===== src/rtl/rx_checker_pkg.sv =====
// Shared types and widths for the RX frame checker: state encoding, counter widths and AXIS lane count.
package rx_checker_pkg;

  localparam int LANES      = 32;
  localparam int KEEP_CNT_W = 6;
  localparam int LEN_W      = 15;
  localparam int CNT_W      = 32;
  localparam int BYTE_CNT_W = 48;

  typedef enum logic [1:0] {
    ST_IDLE,
    ST_FRAME,
    ST_OVERSIZE
  } state_e;

  function automatic logic [CNT_W-1:0] sat_inc_cnt(input logic [CNT_W-1:0] value);
    return (&value) ? value : value + CNT_W'(1);
  endfunction

endpackage


===== src/rtl/keep_len_decode.sv =====
// Turns an AXIS tkeep into its byte count and whether it is a contiguous run starting at lane 0.
module keep_len_decode
  import rx_checker_pkg::*;
(
  input  logic [LANES-1:0]      i_keep,
  output logic [KEEP_CNT_W-1:0] o_count,
  output logic                  o_contig
);

  // Contiguous from lane 0 means keep+1 is a power of two; all-ones wraps to zero and still qualifies.
  always_comb begin
    o_count = '0;
    for (int i = 0; i < LANES; i++) begin
      o_count = o_count + KEEP_CNT_W'(i_keep[i]);
    end
    o_contig = (i_keep != '0) && ((i_keep & (i_keep + LANES'(1))) == '0);
  end

endmodule


===== src/rtl/rx_frame_checker_module.sv =====
// Per-frame length/keep/FCS checking on the 40G MAC RX AXIS stream with saturating statistics.
// Define RX_PATTERN_CHECK_EN to also check the k mod 256 payload pattern and count data errors.
module rx_frame_checker_module
  import rx_checker_pkg::*;
#(
  parameter int P_MIN_LENGTH = 64,
  parameter int P_MAX_LENGTH = 9600
) (
  input  logic                  i_clk,
  input  logic                  i_rst,
  input  logic                  i_stat_rx_status,
  input  logic                  i_clear,
  input  logic                  s_axis_rx_tvalid,
  input  logic [8*LANES-1:0]    s_axis_rx_tdata,
  input  logic [LANES-1:0]      s_axis_rx_tkeep,
  input  logic                  s_axis_rx_tlast,
  input  logic                  s_axis_rx_tuser,
  output logic [CNT_W-1:0]      o_frame_cnt,
  output logic [BYTE_CNT_W-1:0] o_byte_cnt,
  output logic [CNT_W-1:0]      o_err_fcs_cnt,
  output logic [CNT_W-1:0]      o_err_len_cnt,
  output logic [CNT_W-1:0]      o_err_data_cnt,
  output logic                  o_err_pulse
);

  localparam logic [LEN_W-1:0] MIN_LEN = LEN_W'(P_MIN_LENGTH);
  localparam logic [LEN_W-1:0] MAX_LEN = LEN_W'(P_MAX_LENGTH);

  state_e                  state_q, state_d;
  logic [LEN_W-1:0]        len_q, len_d, len_base, len_new;
  logic [LEN_W:0]          len_sum;
  logic                    keep_err_q, keep_err_d, keep_err_new, keep_bad;
  logic [KEEP_CNT_W-1:0]   keep_count;
  logic                    keep_contig;
  logic                    in_idle;

  logic                    done_q, done_d;
  logic [LEN_W-1:0]        done_len_q, done_len_d;
  logic                    done_len_err_q, done_len_err_d;
  logic                    done_fcs_q, done_fcs_d;

  logic [CNT_W-1:0]        frame_cnt_q, frame_cnt_d;
  logic [BYTE_CNT_W-1:0]   byte_cnt_q, byte_cnt_d;
  logic [BYTE_CNT_W:0]     byte_sum;
  logic [CNT_W-1:0]        err_fcs_cnt_q, err_fcs_cnt_d;
  logic [CNT_W-1:0]        err_len_cnt_q, err_len_cnt_d;
  logic                    err_pulse_q, err_pulse_d;

  keep_len_decode u_keep_len_decode (
    .i_keep   (s_axis_rx_tkeep),
    .o_count  (keep_count),
    .o_contig (keep_contig)
  );

  assign in_idle = (state_q == ST_IDLE);

`ifdef RX_PATTERN_CHECK_EN
  logic [2:0]       beat_q, beat_d, beat_idx;
  logic             data_err_q, data_err_d, data_err_new, pat_bad;
  logic             done_data_q, done_data_d;
  logic [CNT_W-1:0] err_data_cnt_q, err_data_cnt_d;

  // Lane i of beat b must carry (32b+i) mod 256, which is simply {b[2:0], i}.
  always_comb begin
    beat_idx = in_idle ? 3'd0 : beat_q;
    pat_bad  = 1'b0;
    for (int i = 0; i < LANES; i++) begin
      if (s_axis_rx_tkeep[i] && (s_axis_rx_tdata[8*i +: 8] != {beat_idx, 5'(i)})) pat_bad = 1'b1;
    end
    data_err_new = (!in_idle && data_err_q) || pat_bad;
  end

  assign o_err_data_cnt = err_data_cnt_q;
`else
  logic data_unused;
  assign data_unused    = ^s_axis_rx_tdata;
  assign o_err_data_cnt = '0;
`endif

  always_comb begin
    len_base     = in_idle ? '0 : len_q;
    len_sum      = {1'b0, len_base} + (LEN_W+1)'(keep_count);
    len_new      = (state_q == ST_OVERSIZE) ? len_q : (len_sum[LEN_W] ? '1 : len_sum[LEN_W-1:0]);
    keep_bad     = s_axis_rx_tlast ? !keep_contig : (s_axis_rx_tkeep != '1);
    keep_err_new = (!in_idle && keep_err_q) || keep_bad;

    state_d        = state_q;
    len_d          = len_q;
    keep_err_d     = keep_err_q;
    done_d         = 1'b0;
    done_len_d     = done_len_q;
    done_len_err_d = done_len_err_q;
    done_fcs_d     = done_fcs_q;
`ifdef RX_PATTERN_CHECK_EN
    beat_d         = beat_q;
    data_err_d     = data_err_q;
    done_data_d    = done_data_q;
`endif

    // Losing link status drops any partial frame; the completion stage is left alone.
    if (!i_stat_rx_status) begin
      state_d    = ST_IDLE;
      len_d      = '0;
      keep_err_d = 1'b0;
`ifdef RX_PATTERN_CHECK_EN
      data_err_d = 1'b0;
`endif
    end else if (s_axis_rx_tvalid) begin
      if (s_axis_rx_tlast) begin
        state_d        = ST_IDLE;
        len_d          = '0;
        keep_err_d     = 1'b0;
        done_d         = 1'b1;
        done_len_d     = len_new;
        done_len_err_d = (len_new < MIN_LEN) || (len_new > MAX_LEN) || keep_err_new;
        done_fcs_d     = s_axis_rx_tuser;
`ifdef RX_PATTERN_CHECK_EN
        data_err_d     = 1'b0;
        done_data_d    = data_err_new;
`endif
      end else begin
        state_d    = (!in_idle && (len_new > MAX_LEN)) ? ST_OVERSIZE : ST_FRAME;
        len_d      = len_new;
        keep_err_d = keep_err_new;
`ifdef RX_PATTERN_CHECK_EN
        data_err_d = data_err_new;
        beat_d     = beat_idx + 3'd1;
`endif
      end
    end
  end

  // Statistics lag the tlast beat by one cycle so a clear in that cycle can discard the frame.
  always_comb begin
    frame_cnt_d   = frame_cnt_q;
    byte_cnt_d    = byte_cnt_q;
    err_fcs_cnt_d = err_fcs_cnt_q;
    err_len_cnt_d = err_len_cnt_q;
    err_pulse_d   = 1'b0;
    byte_sum      = {1'b0, byte_cnt_q} + (BYTE_CNT_W+1)'(done_len_q);
`ifdef RX_PATTERN_CHECK_EN
    err_data_cnt_d = err_data_cnt_q;
`endif
    if (i_clear) begin
      frame_cnt_d   = '0;
      byte_cnt_d    = '0;
      err_fcs_cnt_d = '0;
      err_len_cnt_d = '0;
`ifdef RX_PATTERN_CHECK_EN
      err_data_cnt_d = '0;
`endif
    end else if (done_q) begin
      frame_cnt_d = sat_inc_cnt(frame_cnt_q);
      byte_cnt_d  = byte_sum[BYTE_CNT_W] ? '1 : byte_sum[BYTE_CNT_W-1:0];
      if (done_fcs_q)     err_fcs_cnt_d = sat_inc_cnt(err_fcs_cnt_q);
      if (done_len_err_q) err_len_cnt_d = sat_inc_cnt(err_len_cnt_q);
      err_pulse_d = done_fcs_q || done_len_err_q;
`ifdef RX_PATTERN_CHECK_EN
      if (done_data_q) err_data_cnt_d = sat_inc_cnt(err_data_cnt_q);
      err_pulse_d = err_pulse_d || done_data_q;
`endif
    end
  end

  always_ff @(posedge i_clk) begin
    if (i_rst) begin
      state_q        <= ST_IDLE;
      len_q          <= '0;
      keep_err_q     <= 1'b0;
      done_q         <= 1'b0;
      done_len_q     <= '0;
      done_len_err_q <= 1'b0;
      done_fcs_q     <= 1'b0;
      frame_cnt_q    <= '0;
      byte_cnt_q     <= '0;
      err_fcs_cnt_q  <= '0;
      err_len_cnt_q  <= '0;
      err_pulse_q    <= 1'b0;
`ifdef RX_PATTERN_CHECK_EN
      beat_q         <= '0;
      data_err_q     <= 1'b0;
      done_data_q    <= 1'b0;
      err_data_cnt_q <= '0;
`endif
    end else begin
      state_q        <= state_d;
      len_q          <= len_d;
      keep_err_q     <= keep_err_d;
      done_q         <= done_d;
      done_len_q     <= done_len_d;
      done_len_err_q <= done_len_err_d;
      done_fcs_q     <= done_fcs_d;
      frame_cnt_q    <= frame_cnt_d;
      byte_cnt_q     <= byte_cnt_d;
      err_fcs_cnt_q  <= err_fcs_cnt_d;
      err_len_cnt_q  <= err_len_cnt_d;
      err_pulse_q    <= err_pulse_d;
`ifdef RX_PATTERN_CHECK_EN
      beat_q         <= beat_d;
      data_err_q     <= data_err_d;
      done_data_q    <= done_data_d;
      err_data_cnt_q <= err_data_cnt_d;
`endif
    end
  end

  assign o_frame_cnt   = frame_cnt_q;
  assign o_byte_cnt    = byte_cnt_q;
  assign o_err_fcs_cnt = err_fcs_cnt_q;
  assign o_err_len_cnt = err_len_cnt_q;
  assign o_err_pulse   = err_pulse_q;

endmodule


===== config.mk =====
export PLATFORM = ihp-sg13g2
export DESIGN_NAME = rx_frame_checker_module
export DESIGN_NICKNAME = d
export VERILOG_FILES = /design/src/rtl/rx_checker_pkg.sv /design/src/rtl/keep_len_decode.sv /design/src/rtl/rx_frame_checker_module.sv
export SDC_FILE = /design/constraint.sdc
export NUM_CORES = 1
export LEC_CHECK = 0
export ABC_AREA = 1
export BUFFER_PORTS_ARGS = -buffer_cell sg13g2_buf_2
export CORE_ASPECT_RATIO = 1.25
export CORE_UTILIZATION = 52
export DETAILED_ROUTE_END_ITERATION = 12
export HOLD_SLACK_MARGIN = 0.08
export PLACE_DENSITY = 0.83
export SLEW_MARGIN = 15
export SYNTH_ARGS = -nofsm -noshare
export SYNTH_HDL_FRONTEND = slang
export SYNTH_SLANG_ARGS = --single-unit

===== constraint.sdc =====
create_clock -name i_clk -period 5.6 [get_ports i_clk]
set_input_delay 0.28 -clock i_clk [delete_from_list [all_inputs] [get_ports i_clk]]
set_output_delay 0.28 -clock i_clk [all_outputs]
set_load 0.02 [all_outputs]

# Word level (Yosys, flattened, before mapping)
# Cells that the tools add are included.
[op_classes]
addsub = 37
n_lt_le_gt_ge = 2
n_eq_ne = 2
mux = 10
bitwise_logic = 7
n_reduce_logical = 23
[op_table]
columns = ["op", "count"]
rows = [
  ["adder 6 x 1 -> 6 bit", 30],
  ["adder 32 x 1 -> 32 bit, second input constant", 4],
  ["AND reduction 32 bit", 3],
  ["two-way mux 15 bit", 4],
  ["adder 48 x 15 -> 49 bit", 1],
  ["two-way mux 48 bit", 1],
  ["bitwise AND 32 bit", 1],
  ["logical NOT 32 bit", 1],
  ["inequality test 32 bit, second input constant", 1],
  ["nonzero test 32 bit", 1],
  ["adder 15 x 6 -> 16 bit", 1],
  ["greater-than comparator 15 x 14 -> 1 bit, second input constant", 1],
  ["less-than comparator 15 x 7 -> 1 bit, second input constant", 1],
  ["AND reduction 3 bit", 3],
  ["inverter 1 bit", 6],
  ["OR reduction 3 bit", 2],
  ["logical OR 1 bit", 4],
  ["two-way mux 2 bit", 2],
  ["OR reduction 2 bit", 2],
  ["logical AND 1 bit", 3],
  ["two-way mux 1 bit", 3],
  ["adder 1 x 1 -> 2 bit", 1],
  ["== test 2 bit, second input constant", 1],
  ["logical NOT 1 bit", 2],
  ["other kinds (2)", 2],
]
[word_totals]
ff_bits = 181
inputBits = 295
word_cells = 93

# Depth between registers and ports, before layout
# Gate-level depths: netlist (run 1).
[depth]
ltp_word = 38
depth_mapped = 54

# By module
# From an unflattened synthesis (run 1), not the netlist that was laid out.
[hier_totals]
cells_unflattened = 1529
hier_area_um2 = 20418.7
[by_module_without_submodules]
columns = ["module", "instances", "cells_each", "area_per_inst_um2"]
rows = [
  ["rx_frame_checker_module", 1, 1260, 17996.7],
  ["keep_len_decode", 1, 269, 2422.0],
]

# Worst setup path before layout (run 1)
# Ideal clock, no wire load.
[synth_timing]
path_kind = "reg2reg"
startpoint = "register byte_cnt_q[1] (netlist: o_byte_cnt[1])"
endpoint = "register byte_cnt_q[36] (netlist: o_byte_cnt[36])"
setup_time_ns = 0.123
arrival_time_ns = 4.054
slack_ns = 1.423
stages_incl_launch_ff = 43
period_less_slack_ns = 4.177
cell_sequence = "dfrbpq_1 xor2_1 inv_1 o21ai_1 nand2_1 o21ai_1 nand2_1 o21ai_1 a21oi_1 a21o_2 a21oi_2 a21oi_2 nor2b_1 a21oi_2 a21oi_2 a21oi_1 nand2_1 nand2_2 [... 7 more ...] nor2_2 nand2_2 nor2b_1 nand3_1 nor3_2 nand2_1 nor4_2 nand3_1 nor2_2 nand3_1 nor2_2 nand3_1 inv_2 nand3b_1 buf_4 buf_8 a21o_1 a21oi_1"
[synth_between]
elab_chain_len = 2
[synth_lines]
columns = ["element", "line_no", "source"]
rows = [
  ["from (decl)", "rx_frame_checker_module.sv:43", "logic [BYTE_CNT_W-1:0] byte_cnt_q, byte_cnt_d;"],
  ["from (signal assigned)", "rx_frame_checker_module.sv:194", "byte_cnt_q <= byte_cnt_d;"],
  ["adder 48 x 15 -> 49 bit", "rx_frame_checker_module.sv:140", "byte_sum = {1'b0, byte_cnt_q} + (BYTE_CNT_W+1)'(done_len_q);"],
  ["two-way mux 48 bit", "rx_frame_checker_module.sv:154", "byte_cnt_d = byte_sum[BYTE_CNT_W] ? '1 : byte_sum[BYTE_CNT_W-1:0];"],
]
# No other way between the ends.
# A chain may end at the register's enable or synchronous reset.

# Final worst setup path (run 1)
[layout_timing]
startpoint = "register byte_cnt_q[1] (netlist: o_byte_cnt[1])"
endpoint = "register byte_cnt_q[20] (netlist: o_byte_cnt[20])"
# The elaborated chain is that of the path after synthesis.

==> results of run 1 <==
state kept, by name, indices dropped and copies added (netlist names):
| register | cells |
|---|---|
| done_fcs_q | 1 |
| done_len_err_q | 1 |
| done_len_q | 15 |
| done_q | 1 |
| keep_err_q | 1 |
| len_q | 15 |
| o_byte_cnt | 48 |
| o_err_fcs_cnt | 32 |
| o_err_len_cnt | 32 |
| o_err_pulse | 1 |
| o_frame_cnt | 32 |
| state_q | 2 |
worst max-delay path, delay by kind of cell, from the launching register on:
kind	cells	cell delay, ns
and+or+nand+nor	21	2.47
buffers and inverters	5	0.48
DFF	1	0.21
AOI/OAI and AO/OA	15	1.64
xor gates and xnor gates	1	0.15
how the worst max path moves through the flow:
stage	endpoint	depth (start not counted)	start
after floorplan	o_byte_cnt[36]	42	o_byte_cnt[1]
after global placement	o_byte_cnt[24]	42	o_byte_cnt[1]
after detailed placement	o_byte_cnt[20]	42	o_byte_cnt[1]
after CTS	o_byte_cnt[20]	42	o_byte_cnt[1]
after global routing	o_byte_cnt[22]	42	o_byte_cnt[1]
final	o_byte_cnt[20]	42	o_byte_cnt[1]
per-layer routing:
metal   track usage (%)  routed length (um)
Metal4            0.247                1930
Metal3             14.4               17100
Metal2             26.9               23500
Metal5                0                   0
what timing repair did:
| action | in CTS | in global routing |
|---|---|---|
| setup endpoints to repair | 0 | 20 |
| gates resized for setup | 0 | 1 |
| setup buffers | 0 | 3 |
kinds of logic after synthesis:
| group | share of synthesized area, % |
|---|---|
| DFF | 42.5 |
| and+or+nand+nor | 30.3 |
| other | 0.0696 |
| buffers and inverters | 9.75 |
| xor gates and xnor gates | 6.54 |
| AOI/OAI and AO/OA | 10.9 |
area by class of cell:
class / instances / area (um^2)
flip-flops and latches: 181 / 8870
clock buffers: 49 / 1500
inverters: 179 / 994
tie cells: 213 / 1550
repair buffers: 250 / 2150
multi-input cells: 1072 / 9950
clock inverters: 11 / 59.9
fillers: 1995 / 14100
cell usage after synthesis (all sizes together), types with 3 or more instances:
cell and number:
nand2 229, nor2 197, dfrbpq 181, inv 179
a21oi 122, nor3 114, buf 81, nand3 81
xnor2 70, nor2b 57, o21ai 53, a21o 32
xor2 24, nand2b 22, nand4 22, nor4 14
a22oi 11, and2 10, a221oi 6, nand3b 3
power by group through the flow:
stage | sequential [mW] | clock [mW] | combinational (mW)
after floorplan | 1.79 | 0 | 0.619
after global placement | 1.80 | 0 | 0.704
after detailed placement | 1.80 | 0 | 0.733
after CTS | 1.78 | 1.29 | 0.735
after global routing | 1.78 | 1.35 | 0.830
final | 1.78 | 1.27 | 0.742
stage by stage:
stage          worst slack [ns]  area (um^2)  total power [mW]
2_1_floorplan              1.42        22400              2.41
3_3_place_gp              0.682        23500              2.50
3_5_place_dp              0.545        23500              2.53
4_1_cts                   0.460        25000              3.81
5_1_grt                 0.00504        25100              3.96
6_report                  0.542        25100              3.80
layout by cell type (no fill, tap or decap), drive strengths merged, types with 10 or more instances in the layout:
master / count
xor2: 24
and2: 10
nand2b: 22
nand3: 81
nand4: 22
inv: 190
buf: 299
nor3: 114
tielo: 32
nor4: 14
nor2: 197
o21ai: 53
xnor2: 70
nand2: 229
nor2b: 57
tiehi: 181
dfrbpq: 181
a22oi: 11
a21oi: 122
a21o: 32
==> results.tsv, run 1 <==
stage	metric	value	unit
routing	wl_per_cell	21.8	um
clock_tree	hold_buffers	0	
worst_hold_path	hp-class	in -> reg	
timing	finalSetupTns	0	ns
layout	area_growth	20.1	%
place	gp_congestion	0.587	
die	dieWidth	214	um
outcome	violations	fanout limit	
place	dpl.hpwl	33.7	mm
power_and_ir_drop	ir_worst_vdd	0.00815	V
clock_tree	root_buffer	buf_8	
routing	drt-initial-drc-count	673	
synth	syn-instance-count	1516	
routing	first_pass_iters	4	
power_and_ir_drop	seq_power_share	46.9	%
layout	fin_nets	2241	
die	dieArea	55500	um^2
critical_path	critPathKind	reg -> reg	
critical_path	reg2reg_depth	42	
die	core-area	39100	um^2
timing	drv_fanout	1	
synth	dominantRegCellSynth	dfrbpq_1	
layout	utilization	64.0	%
routing	via_per_inst	5.55	
timing	slew_viol_final	0	
routing	drt_wl_total	42.5	mm
synth	netlist.area_leader.share	42.5	%
critical_path	r2r_end	o_byte_cnt[20]	
synth	ys_warn_count	1	
critical_path	r2r_setup_slack	0.54	ns
synth	ys_seq_area_share	42.5	%
die	num_io_pins	472	
routing	vias	10900	
place	port_buffers	183	
critical_path	cp_slowest_stage_delay	0.21	ns
clock_tree	cts_sinks	181	
worst_hold_path	hold-path-cell-count	2	
synth	synth_cell_types	39	
global_routing	grt_first_pass_wirelength	66.7	mm
clock_tree	clk_latency	0.37	ns
synth	synthesis.area	20900	um^2
power_and_ir_drop	power_density	151	nW/um^2
global_routing	grt_overflow	0	
timing	finalHoldViolations	0	
timing	hold_ws	0.0915	ns
worst_hold_path	min-delay-start	i_rst	
job	cap_violations	0	
synth	synth.avg_cell_area	13.8	um^2
critical_path	start_kind	register	
timing	slew_headroom	82.2	%
critical_path	required	5.84	ns
die	rows	58	
global_routing	grt.total_usage	10.0	%
clock_tree	ctsLongestPathBuffers	3	
power_and_ir_drop	p_sw	0.880	mW
critical_path	crit_path_top_delay_cell	dfrbpq_1	
synth	ys_ff_latch	181	
timing	finClkSkew	0.00641	ns
critical_path	cp.arrival	5.30	ns
clock_tree	clkTransAtPathRegs	0.03	ns
place	placed_cells	1892	
die	n_tap_cell	0	
global_routing	grt_pass1_vias	10400	
layout	instances_no_fill	1955	
timing	finalSetupViolations	0	
die	die_h	259	um
routing	drcViolationCount	0	
timing	worstMarginPinSlew	0.446	ns
global_routing	antenna_found_initial	0	
critical_path	path_max_fanout	7	
synth	synth_area_leader_cell	dfrbpq_1	
clock_tree	cts_buffers	49	
layout	antennaDiodeCount	0	
synth	synth_area_leaders	dfrbpq_1 42%, nand2_1 7.1%, nor2_1 6.6%	
power_and_ir_drop	clkPwrFrac	33.6	%
timing	rsz0062_at_grt	false	
worst_hold_path	hold_end	done_q	
critical_path	worstReg2RegStart	o_byte_cnt[1]	
routing	ant_nets	0	
outcome	status	finished, violations left	
power_and_ir_drop	intPower	2.92	mW
clock_tree	cts_tree	built	
power_and_ir_drop	leakage	1010	nW
die	start_util	53.3	%
layout	drive_above_1_share	14.9	%
critical_path	end_kind	register	
global_routing	grt_start_max_net_pins	17	
timing	period_needed	5.06	ns
power_and_ir_drop	swShare	23.2	%
timing	period_share	90.3	%
timing	fmax	198	MHz
clock_tree	htree_levels	5	
power_and_ir_drop	p_comb_share	19.5	%
(Power assumes the default switching activity.)
==> inputs of run 2 (changes only) <==
Clock period 5.6 ns to 4.9 ns, I/O delays scaled along.
==> run 2 against run 1 <==
  * The flow still finishes with violations (fanout limit)
  * Global-route usage up 0.051 points
  * Sequential power increased by 14%
  * Power rose by 14%
  * Clock skew increased by 0.0012 ns
  * Routed wire length increased by 0.83%
  * Design area rose by 0.69%
  * Register-to-register slack worse by 0.30 ns
  * Setup slack lost 0.30 ns
  * Critical path depth unchanged
  * Clock power grew 15%
  * Largest cell class unchanged
  * Largest power group unchanged
==> results.tsv, run 2 (synthesis results as in run 1) <==
stage	metric	value	unit	change
layout	final_common_cell	nand2_1		unchanged
timing	finalSetupTns	0	ns	unchanged
timing	period_share	95.1	%	was 90.3%
place	gp_congestion	0.586		was 0.587
power_and_ir_drop	power_density	172	nW/um^2	was 151 nW/um^2
critical_path	cp.arrival	4.90	ns	was 5.30 ns
die	dieArea	55500	um^2	unchanged
timing	finalSetupViolations	0		unchanged
layout	antennaDiodeCount	0		unchanged
critical_path	required	5.14	ns	was 5.84 ns
critical_path	cp_slowest_stage_delay	0.21	ns	about the same
timing	hold_ws	0.120	ns	was 0.0915 ns
global_routing	grt_pass1_vias	10200		was 10400
timing	fmax	215	MHz	was 198 MHz
routing	wl_metal3	17.1	mm	about the same
die	num_io_pins	472		unchanged
clock_tree	clkTransAtPathRegs	0.03	ns	about the same
global_routing	grt_first_pass_wirelength	66.5	mm	was 66.7 mm
job	cap_violations	0		unchanged
worst_hold_path	hp-class	in -> reg		unchanged
global_routing	grt_start_max_net_pins	17		unchanged
routing	drt-initial-drc-count	824		was 673
layout	area_growth	21.0	%	was 20.1%
timing	finalHoldViolations	0		unchanged
layout	drive_above_1_share	15.2	%	was 14.9%
layout	fin_nets	2258		was 2241
layout	fill_cells	1986		was 1995
timing	drv_fanout	1		unchanged
place	placed_cells	1898		was 1892
critical_path	start_kind	register		unchanged
clock_tree	clk_latency	0.37	ns	about the same
routing	wl_per_cell	21.8	um	about the same
timing	slew_viol_final	0		unchanged
routing	routedLengthmetal2	23.8	mm	was 23.5 mm
routing	drcViolationCount	0		unchanged
routing	drt_wl_total	42.9	mm	was 42.5 mm
clock_tree	ctsLongestPathBuffers	3		unchanged
timing	finClkSkew	0.00763	ns	was 0.00641 ns
clock_tree	cts_sinks	181		unchanged
clock_tree	cts_buffers	49		unchanged
critical_path	crit_path_top_delay_cell	dfrbpq_1		unchanged
outcome	status	finished, violations left		unchanged
timing	period_needed	4.66	ns	was 5.06 ns
place	post_dp_cell_area	23500	um^2	about the same
critical_path	path_max_fanout	7		unchanged
timing	worstMarginPinSlew	0.368	ns	was 0.446 ns
critical_path	critical_path.top_delay_family	simple AND/OR/NAND/NOR gates		unchanged
global_routing	grt_overflow	0		unchanged
die	die_h	259	um	unchanged
layout	instances_no_fill	1972		was 1955
place	port_buffers	183		unchanged
critical_path	crit_top_cell	a21oi_2		
layout	largest_register_ff_count	48		unchanged
routing	first_pass_iters	4		unchanged
power_and_ir_drop	ir_worst_vdd	0.00438	V	was 0.00815 V
routing	ant_nets	0		unchanged
die	start_util	53.3	%	unchanged
critical_path	worst-path-buf-inv	5		unchanged
layout	fin_area	25200	um^2	was 25100 um^2
clock_tree	root_buffer	buf_8		unchanged
routing	routed-wl-metal4	2.01	mm	was 1.93 mm
global_routing	antenna_found_initial	0		unchanged
die	rows	58		unchanged
place	dpl.hpwl	34.0	mm	was 33.7 mm
timing	slew_headroom	85.3	%	was 82.2%
clock_tree	htree_levels	5		unchanged
routing	via_per_inst	5.50		was 5.55
layout	final_cell_mix	202 x nand2_1, 188 x nor2_1, 185 x inv_1, 185 x buf_2, 181 x tiehi		was 204 x nand2_1, 189 x nor2_1, 185 x inv_1
power_and_ir_drop	leakage	1000	nW	was 1010 nW
critical_path	critPathKind	reg -> reg		unchanged
routing	vias	10800		was 10900
die	core-area	39100	um^2	unchanged
global_routing	grt.total_usage	10.1	%	was 10.0%
die	n_tap_cell	0		unchanged
die	dieWidth	214	um	unchanged
outcome	violations	fanout limit		unchanged
clock_tree	cts_tree	built		unchanged
critical_path	end_kind	register		unchanged
## run 2: cell types whose count changed in the layout (fill, tap and decap cells not counted), moves of 2 or more
| cell | delta |
|---|---|
| buf_1 | +13 |
| nand2_1 | -2 |
| a21oi_2 | +2 |
| a21oi_1 | -2 |
| dlygate4sd3_1 | +2 |
| nand2_2 | +2 |
## run 2: power by group
| group | switching, mW | total, mW | internal, mW |
|---|---|---|---|
| clock network | 0.481 | 1.46 | 0.975 |
| logic | 0.518 | 0.851 | 0.333 |
| registers | 0.00891 | 2.03 | 2.03 |
## run 2: worst paths after layout
kind                    start             end  slack [ns]  cells past startpoint
max reg2reg     done_len_q[1]  o_byte_cnt[21]        0.24                     42
min reg2reg        done_fcs_q      done_fcs_q        0.30                      2
min          i_stat_rx_status      state_q[1]        0.12                      3
max             done_len_q[1]  o_byte_cnt[21]        0.24                     42
## run 2: stage by stage
step / util (%) / power (mW) / setup slack [ns]
2_1_floorplan: - / 2.76 / 0.723
3_3_place_gp: 60.1 / 2.86 / 0.277
3_5_place_dp: 60.1 / 2.89 / 0.0895
4_1_cts: 64.1 / 4.35 / 0.0471
5_1_grt: 64.5 / 4.52 / -0.0905
6_report: 64.5 / 4.34 / 0.240
## run 2: per-layer routing
layer	track usage, %	share of wire (%)
Metal2	27.7	56
Metal3	14.0	40
Metal4	0.199	4.7
Metal5	0	0.026
## run 2: final cells by class
cell class / instances / area (um^2) / area share [%]
clock buffers: 49 / 1500 / 5.96
clock inverters: 11 / 59.9 / 0.237
inverters: 179 / 994 / 3.94
multi-input cells: 1072 / 9970 / 39.5
flip-flops and latches: 181 / 8870 / 35.1
tie cells: 213 / 1550 / 6.12
repair buffers: 267 / 2300 / 9.11
## run 2: timing repair
action,4_1_cts,5_1_grt
resized for setup,0,9
setup endpoints to repair,0,31
hold buffers,1,1
setup buffers,0,12
endpoints found under the hold margin,1,1
## run 2: worst min-delay path, cell delays in order
cell	delay [ns]
buf_2	0.07
nand2_1	0.09
a21oi_2	0.04
